<file path="config.mk">
export PLATFORM = asap7
export DESIGN_NAME = ldst_control_seq
export DESIGN_NICKNAME = d
export VERILOG_FILES = /design/src/rtl/ldst_seq_pkg.sv /design/src/rtl/ldst_control_seq_timer.sv /design/src/rtl/ldst_control_seq.sv
export SDC_FILE = /design/constraint.sdc
export NUM_CORES = 1
export LEC_CHECK = 0
export ABC_AREA = 1
export BUFFER_PORTS_ARGS = -buffer_cell BUFx2_ASAP7_75t_R
export CAP_MARGIN = 15
export CORE_MARGIN = 1
export CORE_UTILIZATION = 57
export CORNER = BC
export DETAILED_ROUTE_END_ITERATION = 6
export GPL_ROUTABILITY_DRIVEN = 1
export PLACE_DENSITY = 0.95
export SYNTH_ARGS = -nofsm -noshare
export SYNTH_HDL_FRONTEND = slang
export SYNTH_SLANG_ARGS = --single-unit
</file>
<file path="constraint.sdc">
# times in ps, capacitances in fF
create_clock -name clk -period 360 [get_ports clk]
set_input_delay 36 -clock clk [delete_from_list [all_inputs] [get_ports clk]]
set_output_delay 36 -clock clk [all_outputs]
set_load 5 [all_outputs]
</file>
<file path="src/rtl/ldst_seq_pkg.sv">
// Shared constants and state encoding for the ld/ldi/st control sequencer.
package ldst_seq_pkg;

    // Opcodes as they appear in IR[31:27]
    localparam logic [4:0] OP_LD  = 5'b00000;
    localparam logic [4:0] OP_LDI = 5'b00001;
    localparam logic [4:0] OP_ST  = 5'b00010;

    // Step value reported while no instruction is in flight
    localparam logic [3:0] STEP_IDLE = 4'hF;

    // Wait counter width: large enough for wait counts 0..15
    localparam int WAIT_W = $clog2(16);

    // State encoding doubles as the step monitor value
    typedef enum logic [3:0] {
        S_T0   = 4'd0,
        S_T1   = 4'd1,
        S_T2   = 4'd2,
        S_T3   = 4'd3,
        S_T4   = 4'd4,
        S_T5   = 4'd5,
        S_T6   = 4'd6,
        S_T7   = 4'd7,
        S_IDLE = 4'hF
    } state_t;

endpackage

</file>
<file path="src/rtl/ldst_control_seq_timer.sv">
// Memory wait-state timer, shared by every step that holds Read or Write.
// Loaded with MEM_WAIT as a memory step is entered; the step ends when
// the count has run down to zero.
module mem_wait_timer
    import ldst_seq_pkg::*;
#(
    parameter int MEM_WAIT = 0
) (
    input  logic              clk,
    input  logic              clr,
    input  logic              load,
    output logic              expired,
    output logic [WAIT_W-1:0] count
);

    // Down-counter: load on step entry, then count down and hold at zero
    always_ff @(posedge clk or posedge clr) begin
        if (clr) begin
            count <= '0;
        end else if (load) begin
            count <= WAIT_W'(MEM_WAIT);
        end else if (count != '0) begin
            count <= count - 1'b1;
        end
    end

    assign expired = (count == '0);

endmodule

</file>
<file path="src/rtl/ldst_control_seq.sv">
// Control sequencer for fetch + ld / ldi / st. Steps T0..T7 drive the
// Datapath strobes directly; memory steps are stretched by MEM_WAIT cycles.
module ldst_control_seq
    import ldst_seq_pkg::*;
#(
    parameter int MEM_WAIT = 0,
    parameter int OP_W     = 5
) (
    input  logic            clk,
    input  logic            clr,
    input  logic            start,
    input  logic [OP_W-1:0] ir_opcode,
    output logic            PCout,
    output logic            MARin,
    output logic            IncPC,
    output logic            Zin,
    output logic            Zlowout,
    output logic            PCin,
    output logic            Read,
    output logic            Write,
    output logic            MDRin,
    output logic            MDRout,
    output logic            IRin,
    output logic            BAout,
    output logic            Yin,
    output logic            ADD,
    output logic            Rin,
    output logic            Rout,
    output logic            Gra,
    output logic            Grb,
    output logic            Cout,
    output logic            busy,
    output logic            done,
    output logic            illegal,
    output logic [3:0]      step
);

    state_t            state_reg;
    state_t            state_next;
    logic [OP_W-1:0]   op_reg;
    logic              timer_load;
    logic              timer_expired;
    logic [WAIT_W-1:0] timer_count;

    // Opcode classes: the live IR field decides legality in T3, the
    // latched copy steers T5..T7.
    logic op_live_legal;
    logic op_is_ldi;
    logic op_is_st;

    assign op_live_legal = (ir_opcode == OP_W'(OP_LD))  ||
                           (ir_opcode == OP_W'(OP_LDI)) ||
                           (ir_opcode == OP_W'(OP_ST));
    assign op_is_ldi     = (op_reg == OP_W'(OP_LDI));
    assign op_is_st      = (op_reg == OP_W'(OP_ST));

    mem_wait_timer #(
        .MEM_WAIT (MEM_WAIT)
    ) u_timer (
        .clk     (clk),
        .clr     (clr),
        .load    (timer_load),
        .expired (timer_expired),
        .count   (timer_count)
    );

    // State register; clr drops straight back to IDLE with no completion
    always_ff @(posedge clk or posedge clr) begin
        if (clr) begin
            state_reg <= S_IDLE;
        end else begin
            state_reg <= state_next;
        end
    end

    // Opcode latch, captured while IR is presented in T3
    always_ff @(posedge clk or posedge clr) begin
        if (clr) begin
            op_reg <= '0;
        end else if (state_reg == S_T3) begin
            op_reg <= ir_opcode;
        end
    end

    // Next-state logic and wait-timer load on entry to memory steps
    always_comb begin
        state_next = state_reg;
        timer_load = 1'b0;
        case (state_reg)
            S_IDLE: begin
                if (start) begin
                    state_next = S_T0;
                end
            end
            S_T0: begin
                state_next = S_T1;
                timer_load = 1'b1;
            end
            S_T1: begin
                if (timer_expired) begin
                    state_next = S_T2;
                end
            end
            S_T2: begin
                state_next = S_T3;
            end
            S_T3: begin
                state_next = op_live_legal ? S_T4 : S_IDLE;
            end
            S_T4: begin
                state_next = S_T5;
            end
            S_T5: begin
                if (op_is_ldi) begin
                    state_next = S_IDLE;
                end else begin
                    state_next = S_T6;
                    // ld reads memory in T6; st only loads MDR there
                    timer_load = !op_is_st;
                end
            end
            S_T6: begin
                if (op_is_st) begin
                    state_next = S_T7;
                    timer_load = 1'b1;
                end else if (timer_expired) begin
                    state_next = S_T7;
                end
            end
            S_T7: begin
                if (!op_is_st || timer_expired) begin
                    state_next = S_IDLE;
                end
            end
            default: begin
                state_next = S_IDLE;
            end
        endcase
    end

    // Strobe decode from the registered state and wait count. The only
    // live-input term is illegal, which must flag the IR seen in T3.
    always_comb begin
        PCout   = 1'b0;
        MARin   = 1'b0;
        IncPC   = 1'b0;
        Zin     = 1'b0;
        Zlowout = 1'b0;
        PCin    = 1'b0;
        Read    = 1'b0;
        Write   = 1'b0;
        MDRin   = 1'b0;
        MDRout  = 1'b0;
        IRin    = 1'b0;
        BAout   = 1'b0;
        Yin     = 1'b0;
        ADD     = 1'b0;
        Rin     = 1'b0;
        Rout    = 1'b0;
        Gra     = 1'b0;
        Grb     = 1'b0;
        Cout    = 1'b0;
        done    = 1'b0;
        illegal = 1'b0;
        case (state_reg)
            S_T0: begin
                PCout = 1'b1;
                MARin = 1'b1;
            end
            S_T1: begin
                // PC advances once, on the first cycle of the fetch read
                IncPC = (timer_count == WAIT_W'(MEM_WAIT));
                Read  = 1'b1;
                MDRin = 1'b1;
            end
            S_T2: begin
                MDRout = 1'b1;
                IRin   = 1'b1;
            end
            S_T3: begin
                Grb     = 1'b1;
                BAout   = 1'b1;
                Yin     = 1'b1;
                illegal = !op_live_legal;
            end
            S_T4: begin
                Cout = 1'b1;
                ADD  = 1'b1;
                Zin  = 1'b1;
            end
            S_T5: begin
                Zlowout = 1'b1;
                if (op_is_ldi) begin
                    Gra  = 1'b1;
                    Rin  = 1'b1;
                    done = 1'b1;
                end else begin
                    MARin = 1'b1;
                end
            end
            S_T6: begin
                MDRin = 1'b1;
                if (op_is_st) begin
                    Gra   = 1'b1;
                    BAout = 1'b1;
                end else begin
                    Read = 1'b1;
                end
            end
            S_T7: begin
                MDRout = 1'b1;
                if (op_is_st) begin
                    Write = 1'b1;
                    done  = timer_expired;
                end else begin
                    Gra  = 1'b1;
                    Rin  = 1'b1;
                    done = 1'b1;
                end
            end
            default: begin
            end
        endcase
    end

    assign busy = (state_reg != S_IDLE);
    assign step = state_reg;

endmodule

</file>
# After elaboration in Yosys (flattened, before gate mapping)
# Cells that the tools add are included.
# op_classes
n_addsub	1
eq_ne	17
mux	33
reduce_logical	13
# op_table
op	count
$mux 4	9
$pmux 4 s9	1
$eq 4x3->1 const B	4
$mux 1	16
$eq 5x1->1 const B	2
$eq 5x2->1 const B	2
$pmux 1 s2	5
$eq 4x2->1 const B	2
$logic_not 4->1	2
$ne 2x2->1 const B	3
$pmux 1 s3	2
$logic_not 5->1	1
$eq 4x1->1 const B	1
$eq 4x4->1 const B	1
$ne 4x4->1 const B	1
$reduce_and 4->1	1
$reduce_bool 4->1	1
$reduce_or 2->1	2
$sub 4x1->4 const B	1
$logic_or 1x1->1	3
$ne 3x3->1 const B	1
$logic_not 1->1	2
$reduce_bool 2->1	1
# totals
register_bits	13
inputBits	8
out_inout_bits	26
wordCells	67

# Depth between registers and ports, before layout
# Gate-level depths: netlist (run 1).
# depth
ltp_word	5
ltp_mapped	8
mapped_depth_nobuf	8

# Modules after synthesis
# From an unflattened synthesis (run 1), not the netlist that was laid out.
# hier_totals
hier_cells	141
area_unflattened_um2	17.365
# modules_own_cells
mod	n_inst	cells_per_inst	area_per_inst_um2	seq_area_each_um2
ldst_control_seq	1	115	13.720	3.412
mem_wait_timer	1	26	3.645	1.516

# Least setup slack after synthesis (run 1)
# Ideal clock, no wire load.
# synth_path
path_type	register to output
startpoint	register state_reg[0], in the netlist step[0]
endpoint	output Gra
arrival_time_ps	177.8
t_required_ps	324.0
slack_ps	146.2
stages_incl_launch_ff	8
n_path_buf	0
path_cell_list	DFFASRHQNx1 > INVx6 > NAND2x2 > NOR2x2 > INVx2 > NOR2x1 > AO21x2 > AO21x2
# synth_between
elab_chain_cells	2
elab_cells_between_ends	4
cone_classes	3 x eq/ne; 1 x mux
# synth_lines
element	line	source
start: declaration	ldst_control_seq.sv:38	state_t state_reg;
start signal: assignment	ldst_control_seq.sv:72	state_reg <= state_next;
$eq 4x3->1	ldst_control_seq.sv:165	case (state_reg)
$pmux 1 s3 *	ldst_control_seq.sv:165	
end: declaration	ldst_control_seq.sv:29	output logic Gra,
# Mark *: on every way between the ends. The rest lies on a longest branch, timed or not.

# Final worst setup path (run 1)
# layout_path
startpoint	register state_reg[3], in the netlist step[3]
endpoint	output Gra
# Same word-level chain as after synthesis.

==> results of run 1 <==
## area by class of cell
class | count | area (um^2)
multi-input cells | 86 | 8.68
fillers | 157 | 7.41
flip-flops and latches | 13 | 4.93
repair buffers | 31 | 2.26
inverters | 23 | 1.27
well taps | 38 | 1.11
tie cells | 15 | 0.656
clock buffers | 4 | 0.292
## power by group
part	switching, W	internal (W)
registers	0.0000365	0.0000726
logic	0.000188	0.000108
clock network	0.0000172	0.0000148
total	0.000242	0.000196
## kinds of logic after synthesis
| family | after synthesis |
|---|---|
| buf+inv | 30 |
| flops | 13 |
| other cells | 2 |
| xor+xnor | 1 |
| compound gates | 25 |
| simple gates | 60 |
## synthesized netlist by cell type
cell type,number
INVx6_ASAP7_75t_R,2
AND3x1_ASAP7_75t_R,4
OAI21x1_ASAP7_75t_R,4
NAND2x1_ASAP7_75t_R,17
TIELOx1_ASAP7_75t_R,1
NAND2x2_ASAP7_75t_R,3
INVx1_ASAP7_75t_R,19
XOR2x2_ASAP7_75t_R,1
TIEHIx1_ASAP7_75t_R,1
AO21x2_ASAP7_75t_R,3
AO21x1_ASAP7_75t_R,10
NAND3x1_ASAP7_75t_R,2
BUFx6f_ASAP7_75t_R,1
BUFx3_ASAP7_75t_R,1
AOI21x1_ASAP7_75t_R,8
INVx8_ASAP7_75t_R,1
DFFASRHQNx1_ASAP7_75t_R,13
AND4x2_ASAP7_75t_R,1
BUFx2_ASAP7_75t_R,5
NOR3x1_ASAP7_75t_R,3
NOR2x2_ASAP7_75t_R,2
INVx2_ASAP7_75t_R,1
NOR2x1_ASAP7_75t_R,26
AND2x2_ASAP7_75t_R,2
## metal layers
| layer | up-vias | track usage, % | wire length [um] |
|---|---|---|---|
| M2 | 614 | 12.4 | 91 |
| M4 | 13 | 3.33 | 31 |
| M5 | 0 | 1.99 | 8 |
| M1 | 463 | - | - |
| M6 | 0 | 0 | 0 |
| M3 | 56 | 17.2 | 159 |
| M7 | - | 0 | 0 |
## worst register-to-register path, delay by kind of cell (launching register included)
family | cells | stage delay [ps]
and+or+nand+nor | 4 | 92
AOI/OAI and AO/OA | 2 | 36
buffers and inverters | 1 | 13
DFF | 1 | 67
## per-stage QoR
stage	util, %	worst slack, ps	instances
3_3_place_gp	71.1	139	206
5_1_grt	72.1	92.2	210
4_1_cts	72.1	99.1	210
2_1_floorplan	-	146	144
3_5_place_dp	71.1	134	206
6_report	72.1	97.6	210
## cells in the final DEF, fill, tap and decap left out
cell and instances:
BUFx2_ASAP7_75t_R 35, NOR2x1_ASAP7_75t_R 26, INVx1_ASAP7_75t_R 19, NAND2x1_ASAP7_75t_R 17
DFFASRHQNx1_ASAP7_75t_R 13, TIEHIx1_ASAP7_75t_R 13, AO21x1_ASAP7_75t_R 10, AOI21x1_ASAP7_75t_R 8
OAI21x1_ASAP7_75t_R 4, AND3x1_ASAP7_75t_R 4, NAND2x2_ASAP7_75t_R 3, NOR3x1_ASAP7_75t_R 3
AO21x2_ASAP7_75t_R 3, NAND3x1_ASAP7_75t_R 2, INVx6_ASAP7_75t_R 2, NOR2x2_ASAP7_75t_R 2
AND2x2_ASAP7_75t_R 2, TIELOx1_ASAP7_75t_R 2, INVx8_ASAP7_75t_R 1, AND4x2_ASAP7_75t_R 1
XOR2x2_ASAP7_75t_R 1, INVx2_ASAP7_75t_R 1
## worst paths after layout
kind                                  startpoint          endpoint  slack [ps]  cells past startpoint
worst max-delay path                     step[3]               Gra          98                      7
worst min register to register  u_timer.count[3]  u_timer.count[3]          48                      1
worst min-delay path                ir_opcode[1]         op_reg[1]          17                      2
max in group asynchronous                    clr           step[2]         295                      2
worst max register to register           step[1]           step[0]         140                      7
min in group asynchronous                    clr         op_reg[0]          21                      2
==> results.txt, run 1 <==
The flow ran to the end, and the final reports show no timing, DRC or antenna violations. For the overall power, the log shows 0.000437 W. For the total wire length, the log shows 290 um. For the final database, setup skew stands at 2.46 ps.

The CTS H-tree depth is 1, and the layout cell share with drive strength beyond 1 is 29.7%. The average wire per cell in the routed design is 1.38 um, and the delay of the slowest cell on the worst path is 68 ps. The xor-xnor portion of the synthesized cell area was 1.03%; the total via count in the routed design was 1,146.

Summing all placed instances gives a cell area of 18.9 um^2. The floorplan step set the die width to 7.22 um. The worst path needs 262 ps of the cycle, external delays included. STA classifies the critical path endpoint as an output port. Gate family responsible for the most delay along the worst path: flip-flops. Worst hold slack after final layout: 17.2 ps. The tools report the number of buffers created by CTS as 3.

The pin count of the biggest net entering global routing was 15. Largest family of logic cells by synthesized area: simple AND/OR/NAND/NOR gates. After synthesis, the netlist uses 24 different library cells. The class of the tightest hold or removal check was primary input to register.

Dividing the synthesized area by the synthesized cell count gives 0.119 um^2. Summing the areas of all fa, ha and maj instances in the mapped netlist gives 0% of the synthesized area. The tools report the area of the mapped netlist as 15.6 um^2.

On the critical path, the stage with the largest delay is an instance of DFFASRHQNx1_ASAP7_75t_R. The critical path is of the register to output port type. Setup violations remaining at the end of the flow were counted as 0. The number of hold buffers added after CTS was 0. The logs give 34 for the I/O pin count and 0 for the count of maximum capacitance violations.

Top cell type by total area after synthesis: DFFASRHQNx1_ASAP7_75t_R. After layout, the worst path uses 72.9% of the clock period. The area of the core was 26.6 um^2; the setup TNS after final layout was 0 ps. Setup repair after global routing left no endpoint under its margin. Clock tree synthesis found a total of 13 sinks.

The final number of max-transition violations came out at 0. For the number of global-route vias before repair, the log shows 1,176. For the worst setup path, the data required time is 324 ps.

The complex-gate fraction of the synthesized area was 16.6%. For the number of hold violations in the final report, the log shows 0. Dividing the detail-routed via count by the number of cells gives 5.46. The detailed placer's ending HPWL is 251 um, and the number of buffers added for setup after CTS is 0. Routability-driven placement finished with a final weighted congestion of 0.488.

In the final design database the tool counted 181 nets. The tree is rooted in a BUFx2_ASAP7_75t_R. TritonCTS built the clock tree.

Across every metal layer, demand over resource in global routing totals 7.23%. The die outline height was 7.22 um; the initial core utilization was 58.5%. Worst path buffer plus inverter count: 2. Clock-pin slew was measured on the worst setup and hold paths at 18 ps. The cell that appears most often on the critical path is AO21x2_ASAP7_75t_R.

Relative to the synthesized area, the layout overhead comes to 23.3%. The maximum fanout count along the critical path works out to 8. 0 antenna diodes ended up in the layout. For this run, the top clock speed supported by timing is 3810 MHz. The fraction of synthesized cell area taken by the top area cell type is 31.7%, and the share of synthesized area occupied by flip-flops and latches is 31.7%.

The synthesized netlist devotes 38.1% of its cell area to simple gates. The count of standard-cell rows was 19; the gate count of the mapped netlist was 131. For the arrival time of data at the critical path endpoint, the log shows 226 ps. The number of flip-flops under the largest register name works out to 5. The first-pass detailed-route iteration total came out at 2. Count of synthesis-stage warnings from yosys: 1.

The post-route DRC violation count came out at 0. After synthesis, the cell types taking the most area are DFFASRHQNx1_ASAP7_75t_R, NOR2x1_ASAP7_75t_R, NAND2x1_ASAP7_75t_R. The signal on the critical path passes through NAND2x2, NOR2x2, INVx2, NOR2x1, AO21x2, AO21x2, BUFx2. The number of gates resized after CTS was 0. In this run the tightest slew margin relative to its limit is 71.6%. Clock latency on the worst-skew pair, taken at its later pin, is 31 ps. Once layout is done, the placed cells without fillers occupy 19.2 um^2. The count of buffers inserted at the top-level ports was 31. The global-route wire length before repair is 482 um, and the DRC marker count from the first detailed-route iteration is 10.

STA classifies the critical path startpoint as a register. At the pin with the least slew margin, the transition time is 90.9 ps. The worst IR drop on VDD came out at 8.65 mV. No sink is reached through more buffers than the 2 on the longest clock path. Once detail routing completed, the nets flagged for antenna violations numbered 0.

Summed over all cells, the static leakage comes to 10.2 nW. The number of synthesized register bits came out at 13. The floorplan step defined a die boundary enclosing 52.2 um^2.

For this design the ratio of total power to cell area is 22,800 nW/um^2. Summed over all layers, the global routing overflow is 0.
(Power assumes the default switching activity.)
==> run 2: changes to the inputs <==
ABC_AREA = 0   (was 1)
CORE_UTILIZATION = 51   (was 57)
PLACE_DENSITY = 0.91   (was 0.95)
clock period = 260 ps   (was 360 ps; I/O delays follow)
==> run 2 against run 1 <==
Effect of this change:
- synthesized cell count shrank 13%
- total power grew 21%
- combinational power grew 14%
- non-clock buffer count grew 4
- sequential cell count is the same
- largest cell class unchanged
- die area grew 0.47%
- worst setup slack lost 87 ps
- final cell count shrank 8.1%
- synthesized area shrank 9.9%
==> results.txt, run 2 <==
The count of buffers inserted at the top-level ports was 31. The run gives 14.0 um^2 as the area of the mapped netlist. The total via count in the routed design is 1,153, and the count of distinct cell types in the synthesized netlist is 30. Of the available clock period, the critical path in the final layout requires 95.9%.

The cell family contributing the most delay on the critical path is flip-flops. 0 antenna diodes ended up in the layout. Cell chosen for the clock root: BUFx2_ASAP7_75t_R.

The count of clock tree sinks was 13; the gate count of the mapped netlist was 114. The share of synthesized area occupied by flip-flops and latches came out at 35.2%. Measured against its own limit, the worst slew margin works out to 72.1%.

The critical path crosses 6 cells after its start point. Top flip-flop cell by instance count after synthesis: DFFASRHQNx1_ASAP7_75t_R. For this run, the top clock speed supported by timing is 4010 MHz. Summed over all cells, the static leakage comes to 9.75 nW. The later pin in the worst-skew pair is clocked with a latency of 32 ps. Total congestion overflow: 0.

At the pin with the least slew margin, the transition time is 89.3 ps. Using the TritonRoute via totals, the vias-per-cell ratio works out to 5.97. The tools report the count of standard-cell rows as 19. End of the worst register-to-register path: step[2]. The floorplan step set the die width to 7.24 um. For the global-route total usage across every layer, the log shows 6.90%. The logs give 0 for the number of hold violations in the final report and 44 ps for the worst-case register-to-register setup slack. By area the synthesized netlist is led by DFFASRHQNx1_ASAP7_75t_R, OA21x2_ASAP7_75t_R, AO21x1_ASAP7_75t_R. The logs give 161 for the number of filler cells placed in the layout and 0 for the post-cts gate resize count. Across the run, the number of max-cap violations was 0. The min-delay analysis places its worst path in the category primary input to register. Relative to the synthesized area, the layout overhead comes to 25.5%.

TritonCTS created 3 clock buffers. STA classifies the critical path endpoint as an output port. By instance count, the leading cell after synthesis is DFFASRHQNx1_ASAP7_75t_R.

After detailed routing, the number of remaining DRC violations is 0. The first-pass detailed-route iteration total is 4. Setup repair after global routing left no endpoint under its margin.

The register with the most flip-flops in the layout has 5 of them. The tools report the CTS H-tree depth as 1. Leaving out fill and tap cells, the most frequent cells in the layout are BUFx2_ASAP7_75t_R, DFFASRHQNx1_ASAP7_75t_R, TIEHIx1_ASAP7_75t_R. The tools report the initial core utilization as 52.7%. The region available for standard cell placement spans 26.6 um^2. The run gives 1,051 as the number of global-route vias before repair.

The number of synthesized register bits came out at 13. The die outline height is 7.24 um, and the clock edge transition at the registers on the reported setup and hold paths is 19 ps. Quantity of hold-fixing buffers added after cts: 0.

The critical path class is register to output port. The routed design could run at a clock period as short as 249 ps. OpenSTA, run right after detailed placement, puts the worst setup slack at 43.1 ps. The tools report the count of synthesis-stage warnings from yosys as 1.

In this run the power density over the cells is 30,100 nW/um^2. Routability-driven placement finished with a final weighted congestion of 0.520. The tools report the total M3 wirelength after detailed routing as 147 um. STA classifies the critical path startpoint as a register.

Tracing the worst setup path back leads to its startpoint at step[0]. The tools report the wire length on M2 as 95 um. In the synthesized netlist, the cells that appear most often are DFFASRHQNx1_ASAP7_75t_R, INVx1_ASAP7_75t_R, AO21x1_ASAP7_75t_R, OA21x2_ASAP7_75t_R, AND2x2_ASAP7_75t_R. For the worst setup path, the data required time is 234 ps. The library cell contributing the largest single delay on the critical path was DFFASRHQNx1_ASAP7_75t_R.

34 I/O pins were placed. The worst hold path passes through 2 cells. In this run the worst setup path terminates at BAout. The worst register-to-register path begins at step[3]. The run gives 458 um as the global-route wire length before repair.

The maximum buffer depth of the clock tree is 2, and the full die area is 52.4 um^2. Walking the worst path, the cells encountered are INVx2, AND2x2, NAND2x1, INVx1, AO21x1, BUFx2. The average wire per cell in the routed design came out at 1.48 um.

After the flow finishes, the layout carries non-filler instances totaling 193. The detailed router finished its first iteration with 33 violations. In this run the remaining antenna-violating nets after routing total 0. The number of buffers added for setup after CTS is 0, and the fraction of synthesized cell area taken by the top area cell type is 35.2%.

In the post-route analysis, the smallest setup slack over all paths is 10.7 ps. In this design, the stage delay of the slowest critical-path cell is 62 ps. Routed wire length on M4: 29 um. The critical path contains buffers and inverters numbering 3 combined. Summed over all layers, the routed wires come to 286 um.

The most common cell after layout, fill and taps aside was BUFx2_ASAP7_75t_R. Counting tap cells, the placed design contains a total of 185 instances. Setup violations remaining at the end of the flow were counted as 0. TritonCTS built the clock tree. The pin count of the biggest net entering global routing was 14. The setup TNS after final layout is 0 ps, and the worst clock skew is 2.61 ps. Summed over all nets, the half-perimeter wirelength after detailed placement is 230 um. The run gives 164 as the total number of nets in the final design. The logs give 0 for the final number of max-transition violations and 9.63 mV for the worst IR drop on VDD.

The biggest area contributor in the post-synthesis netlist is DFFASRHQNx1_ASAP7_75t_R. The logs give 7.33 um^2 for the multi-input gate area in the final layout and 66.1% for the post-route core utilization. Of the cells placed in the final design, the portion with a size suffix greater than 1 is 44.5%. For the worst setup path, the data arrival time is 223 ps.

Dividing the synthesized area by the synthesized cell count gives 0.123 um^2. After synthesis, the share of flip-flops with an asynchronous set or reset is 100%. The number of cells traversed by the worst register-to-register path works out to 7. Along the worst path, the maximum fanout reaches 11. The sequential cells in the finished layout cover a total of 4.93 um^2.

The flow ran to the end, and the final reports show no timing, DRC or antenna violations.
run 2: layout make-up:
class | instances | area share (%)
Inverter | 14 | 3.73
Sequential cell | 13 | 28.0
Clock buffer | 4 | 1.66
Timing Repair Buffer | 35 | 14.8
Multi-Input combinational cell | 74 | 41.7
Tie cell | 15 | 3.73
Tap cell | 38 | 6.30
run 2: worst min-delay path by stage:
stage	start	end	slack (ps)
after global placement	ir_opcode[4]	op_reg[4]	43
after global routing	ir_opcode[0]	op_reg[0]	7
after floorplan	clr	op_reg[0]	30
final	ir_opcode[0]	op_reg[0]	8
after CTS	ir_opcode[0]	op_reg[0]	8
after detailed placement	ir_opcode[4]	op_reg[4]	44
run 2: metal layers:
| layer | share of wire, % | up-vias | global-route usage, % |
|---|---|---|---|
| M7 | 0 | - | 0 |
| M6 | 0 | 0 | 0 |
| M5 | 4.9 | 0 | 3.16 |
| M4 | 10 | 24 | 3.01 |
| M3 | 51 | 74 | 13.7 |
| M2 | 33 | 610 | 14.2 |
| M1 | - | 445 | - |
run 2: kinds of logic after synthesis:
logic type	Yosys count	synth area share, %
other	2	0.624
AO/OA/AOI/OAI	29	21.7
buffers and inverters	25	11.9
AND/OR/NAND/NOR	45	30.6
flip-flops	13	35.2
run 2: through the flow:
step / cell area [um^2] / total power (W) / hold slack, ps
floorplan: 14.6 / 0.000430 / 30.4
global placement: 16.9 / 0.000464 / 43.2
detailed placement: 16.9 / 0.000468 / 43.6
CTS: 17.2 / 0.000515 / 7.68
global route: 17.6 / 0.000546 / 6.62
finish: 17.6 / 0.000530 / 8.13
run 2: report_power, final:
group,switching (W),leakage (nW),internal [W]
sequential,0.0000401,1.50,0.000106
clock,0.0000261,0.174,0.0000205
combinational,0.000185,8.08,0.000152
run 2: worst register-to-register path, delay by kind of cell (launching register included):
| family | cells | stage delay (ps) |
|---|---|---|
| buf+inv | 1 | 24 |
| flops | 1 | 56 |
| compound gates | 3 | 68 |
| simple gates | 3 | 56 |
==> run 3: changes to the inputs <==
BUFFER_PORTS_ARGS = -buffer_cell BUFx4_ASAP7_75t_R   (was -buffer_cell BUFx2_ASAP7_75t_R)
==> run 3 against run 2 <==
Effect of this change:
- register-to-register slack improved by 2 ps
- core utilization increased by 3.7 points
- maximum frequency is 0.35% lower
- non-clock buffer count grew 1
- die area stayed put
- worst setup slack got worse by 0.88 ps
- total power increased by 5.8%
- combinational power up 8.3%
- via count is 0.35% lower
- clock skew down 0.24 ps
- critical endpoint unchanged
- largest cell class unchanged
==> results.txt, run 3 (synthesis results as in run 2) <==
Summed over all layers, the global routing overflow is 0. The launching point of the worst reg2reg path was step[3]. The critical path goes through AND2x2, NAND2x1, INVx1, AO21x1, BUFx4.

TritonCTS built the clock tree. The count of buffers inserted at the top-level ports works out to 31. The design draws 0.000561 W. Setup slack closes at 9.77 ps.

The region available for standard cell placement spans 26.6 um^2. The number of global-route vias before repair was 1,041. Grouping stages by cell kind, the critical path spends the most delay in flip-flops.

Pin placement for this block handled 34 I/O pins. The count of nets left with antenna violations once routing finished came out at 0. In this run the worst path has a maximum fanout of 11.

Setup violations remaining at the end of the flow were counted as 0. The class of the tightest hold or removal check is primary input to register. The total via count in the routed design was 1,149; the routed wire length on M4 was 34 um.

The flow ran to the end, and the final reports show no timing, DRC or antenna violations. Setup repair after global routing left no endpoint under its margin. The total M3 wirelength after detailed routing was 145 um. The tools report the startpoint type of the worst setup path as a register.

Post-CTS repair changed the size of 0 cells. In the final layout, flip-flops and latches occupy 4.93 um^2. In the finished design, the share of the clock period the worst path needs comes to 96.2%. The arrival time of data at the critical path endpoint was 224 ps. The worst pin sits at a relative slew slack of 72.4%. The final layout contains routed wiring with a total length of 290 um. The run gives 146 as the number of filler cells placed in the layout. STA classifies the critical path endpoint as an output port. The number of cells traversed by the worst register-to-register path came out at 7. The library cells used most frequently in the layout, excluding fill and tap cells, are BUFx4_ASAP7_75t_R, DFFASRHQNx1_ASAP7_75t_R, TIEHIx1_ASAP7_75t_R. For this configuration, the core starts out at a cell density of 52.7%. Critical hold path startpoint: ir_opcode[1].

For the maximum clock rate, the log shows 4000 MHz. Entering global routing, the biggest net connects 14 pins. The transition at the pin with the smallest max-transition slack works out to 88.3 ps.

Once layout is done, the placed cells without fillers occupy 18.6 um^2. The global-route wire length before repair was 461 um; the number of flip-flops under the largest register name was 5. The die is 7.24 um wide.

Across the run, the number of max-cap violations was 0. The detail-routed via count per cell works out to 5.92. In the final layout, the multi-input gates occupy 7.33 um^2.

The library cell used most frequently in the layout, excluding fill and tap cells, is BUFx4_ASAP7_75t_R. For this design the ratio of total power to cell area is 30,200 nW/um^2. Data on the critical path is required at its endpoint by 234 ps. Cell count of the worst hold path: 2.

IR analysis of the VDD net gives a maximum drop of 9.89 mV. The number of buffers created by CTS is 3, and the clock edge transition at the registers on the reported setup and hold paths is 18 ps. The number of hold violations in the final report is 0.

Global routing used 6.85% of the available tracks across all layers. The clock passes through at most 2 buffers. The repair_antennas step left the layout with diodes totalling 0.

The largest single stage delay on the critical path is 69 ps. At the end of the flow, the number of nets in the layout was 165. The worst path in the final design needs a cycle of 250 ps, including I/O delays and setup. The layout cell share with drive strength beyond 1 is 44.9%, and the routability congestion estimate from global placement is 0.558. Prior to clock tree synthesis, the placed netlist has a worst setup slack of 40.4 ps. The wire length on M2 is 93 um. Critical path class: register to output port. The tools report the worst hold path endpoint as op_reg[1]. Across all register-to-register paths, the minimum setup slack is 46 ps. The cell chosen for the clock root was BUFx2_ASAP7_75t_R. The run gives 2.37 ps as the worst clock skew. In the final timing run, aggregate negative setup slack is 0 ps. Relative to the synthesized area, the layout overhead comes to 32.6%. The worst path buffer plus inverter count is 2. The logs give 11.0 nW for the leakage dissipation and 0 for the number of buffers added for setup after CTS.

The logs give 0 for the quantity of hold-fixing buffers added after cts and 0 for the final number of max-transition violations. The slowest stage of the critical path is the DFFASRHQNx1_ASAP7_75t_R cell. Clock latency on the worst-skew pair, taken at its later pin, is 31 ps. The tools report the CTS H-tree depth as 1.

In the routed design, unresolved DRC markers number 0. The area after detailed placement is 17.8 um^2. CTS saw 13 sinks.

The die outline height is 7.24 um, and the post-route core utilization is 69.8%. In this run the core area contains 19 standard-cell rows. After detailed routing, the average wire length per cell comes to 1.49 um. The wire-length estimate of the detail-placed layout is 230 um.

The die covers 52.4 um^2. The first detailed-routing pass ran for 2 iterations. The DRC marker count from the first detailed-route iteration was 37. The endpoint identified for the worst register-to-register timing path is step[1].
[run 3: cell count changes in the layout (fill, tap and decap cells not counted)]
cell,before,now
BUFx3_ASAP7_75t_R,4,5
BUFx4_ASAP7_75t_R,0,31
BUFx2_ASAP7_75t_R,35,4
[run 3: through the flow]
stage / cells / hold WS, ps
2_1_floorplan: 127 / 30.4
3_3_place_gp: 185 / 48.3
3_5_place_dp: 185 / 48.6
4_1_cts: 189 / 13.9
5_1_grt: 194 / 12.8
6_report: 194 / 14.1
[run 3: worst max path at each step]
stage,startpoint,to,slack (ps),cells after the start
floorplan,step[0],BAout,45,6
finish,step[2],BAout,10,5
CTS,step[1],BAout,3,6
global route,step[2],BAout,1,5
global placement,step[1],BAout,45,6
detailed placement,step[1],BAout,40,6
[run 3: metal layers]
metal | global-route usage, % | share of wire, % | vias to the layer above
M7 | 0 | 0 | -
M6 | 0 | 0 | 0
M5 | 2.91 | 5.9 | 0
M4 | 3.01 | 12 | 22
M3 | 13.8 | 50 | 87
M2 | 14.0 | 32 | 593
M1 | - | - | 447
[run 3: area by class of cell]
class,instances,area share (%)
Sequential cell,13,26.5
Inverter,14,3.53
Tie cell,15,3.53
Tap cell,38,5.97
Clock buffer,4,1.57
Multi-Input combinational cell,74,39.5
Timing Repair Buffer,36,19.4
[run 3: power breakdown]
group / switching (W) / internal [W] / total, W
clock: 0.0000248 / 0.0000205 / 0.0000453
combinational: 0.000183 / 0.000182 / 0.000365
sequential: 0.0000438 / 0.000106 / 0.000150
total: 0.000252 / 0.000309 / 0.000561
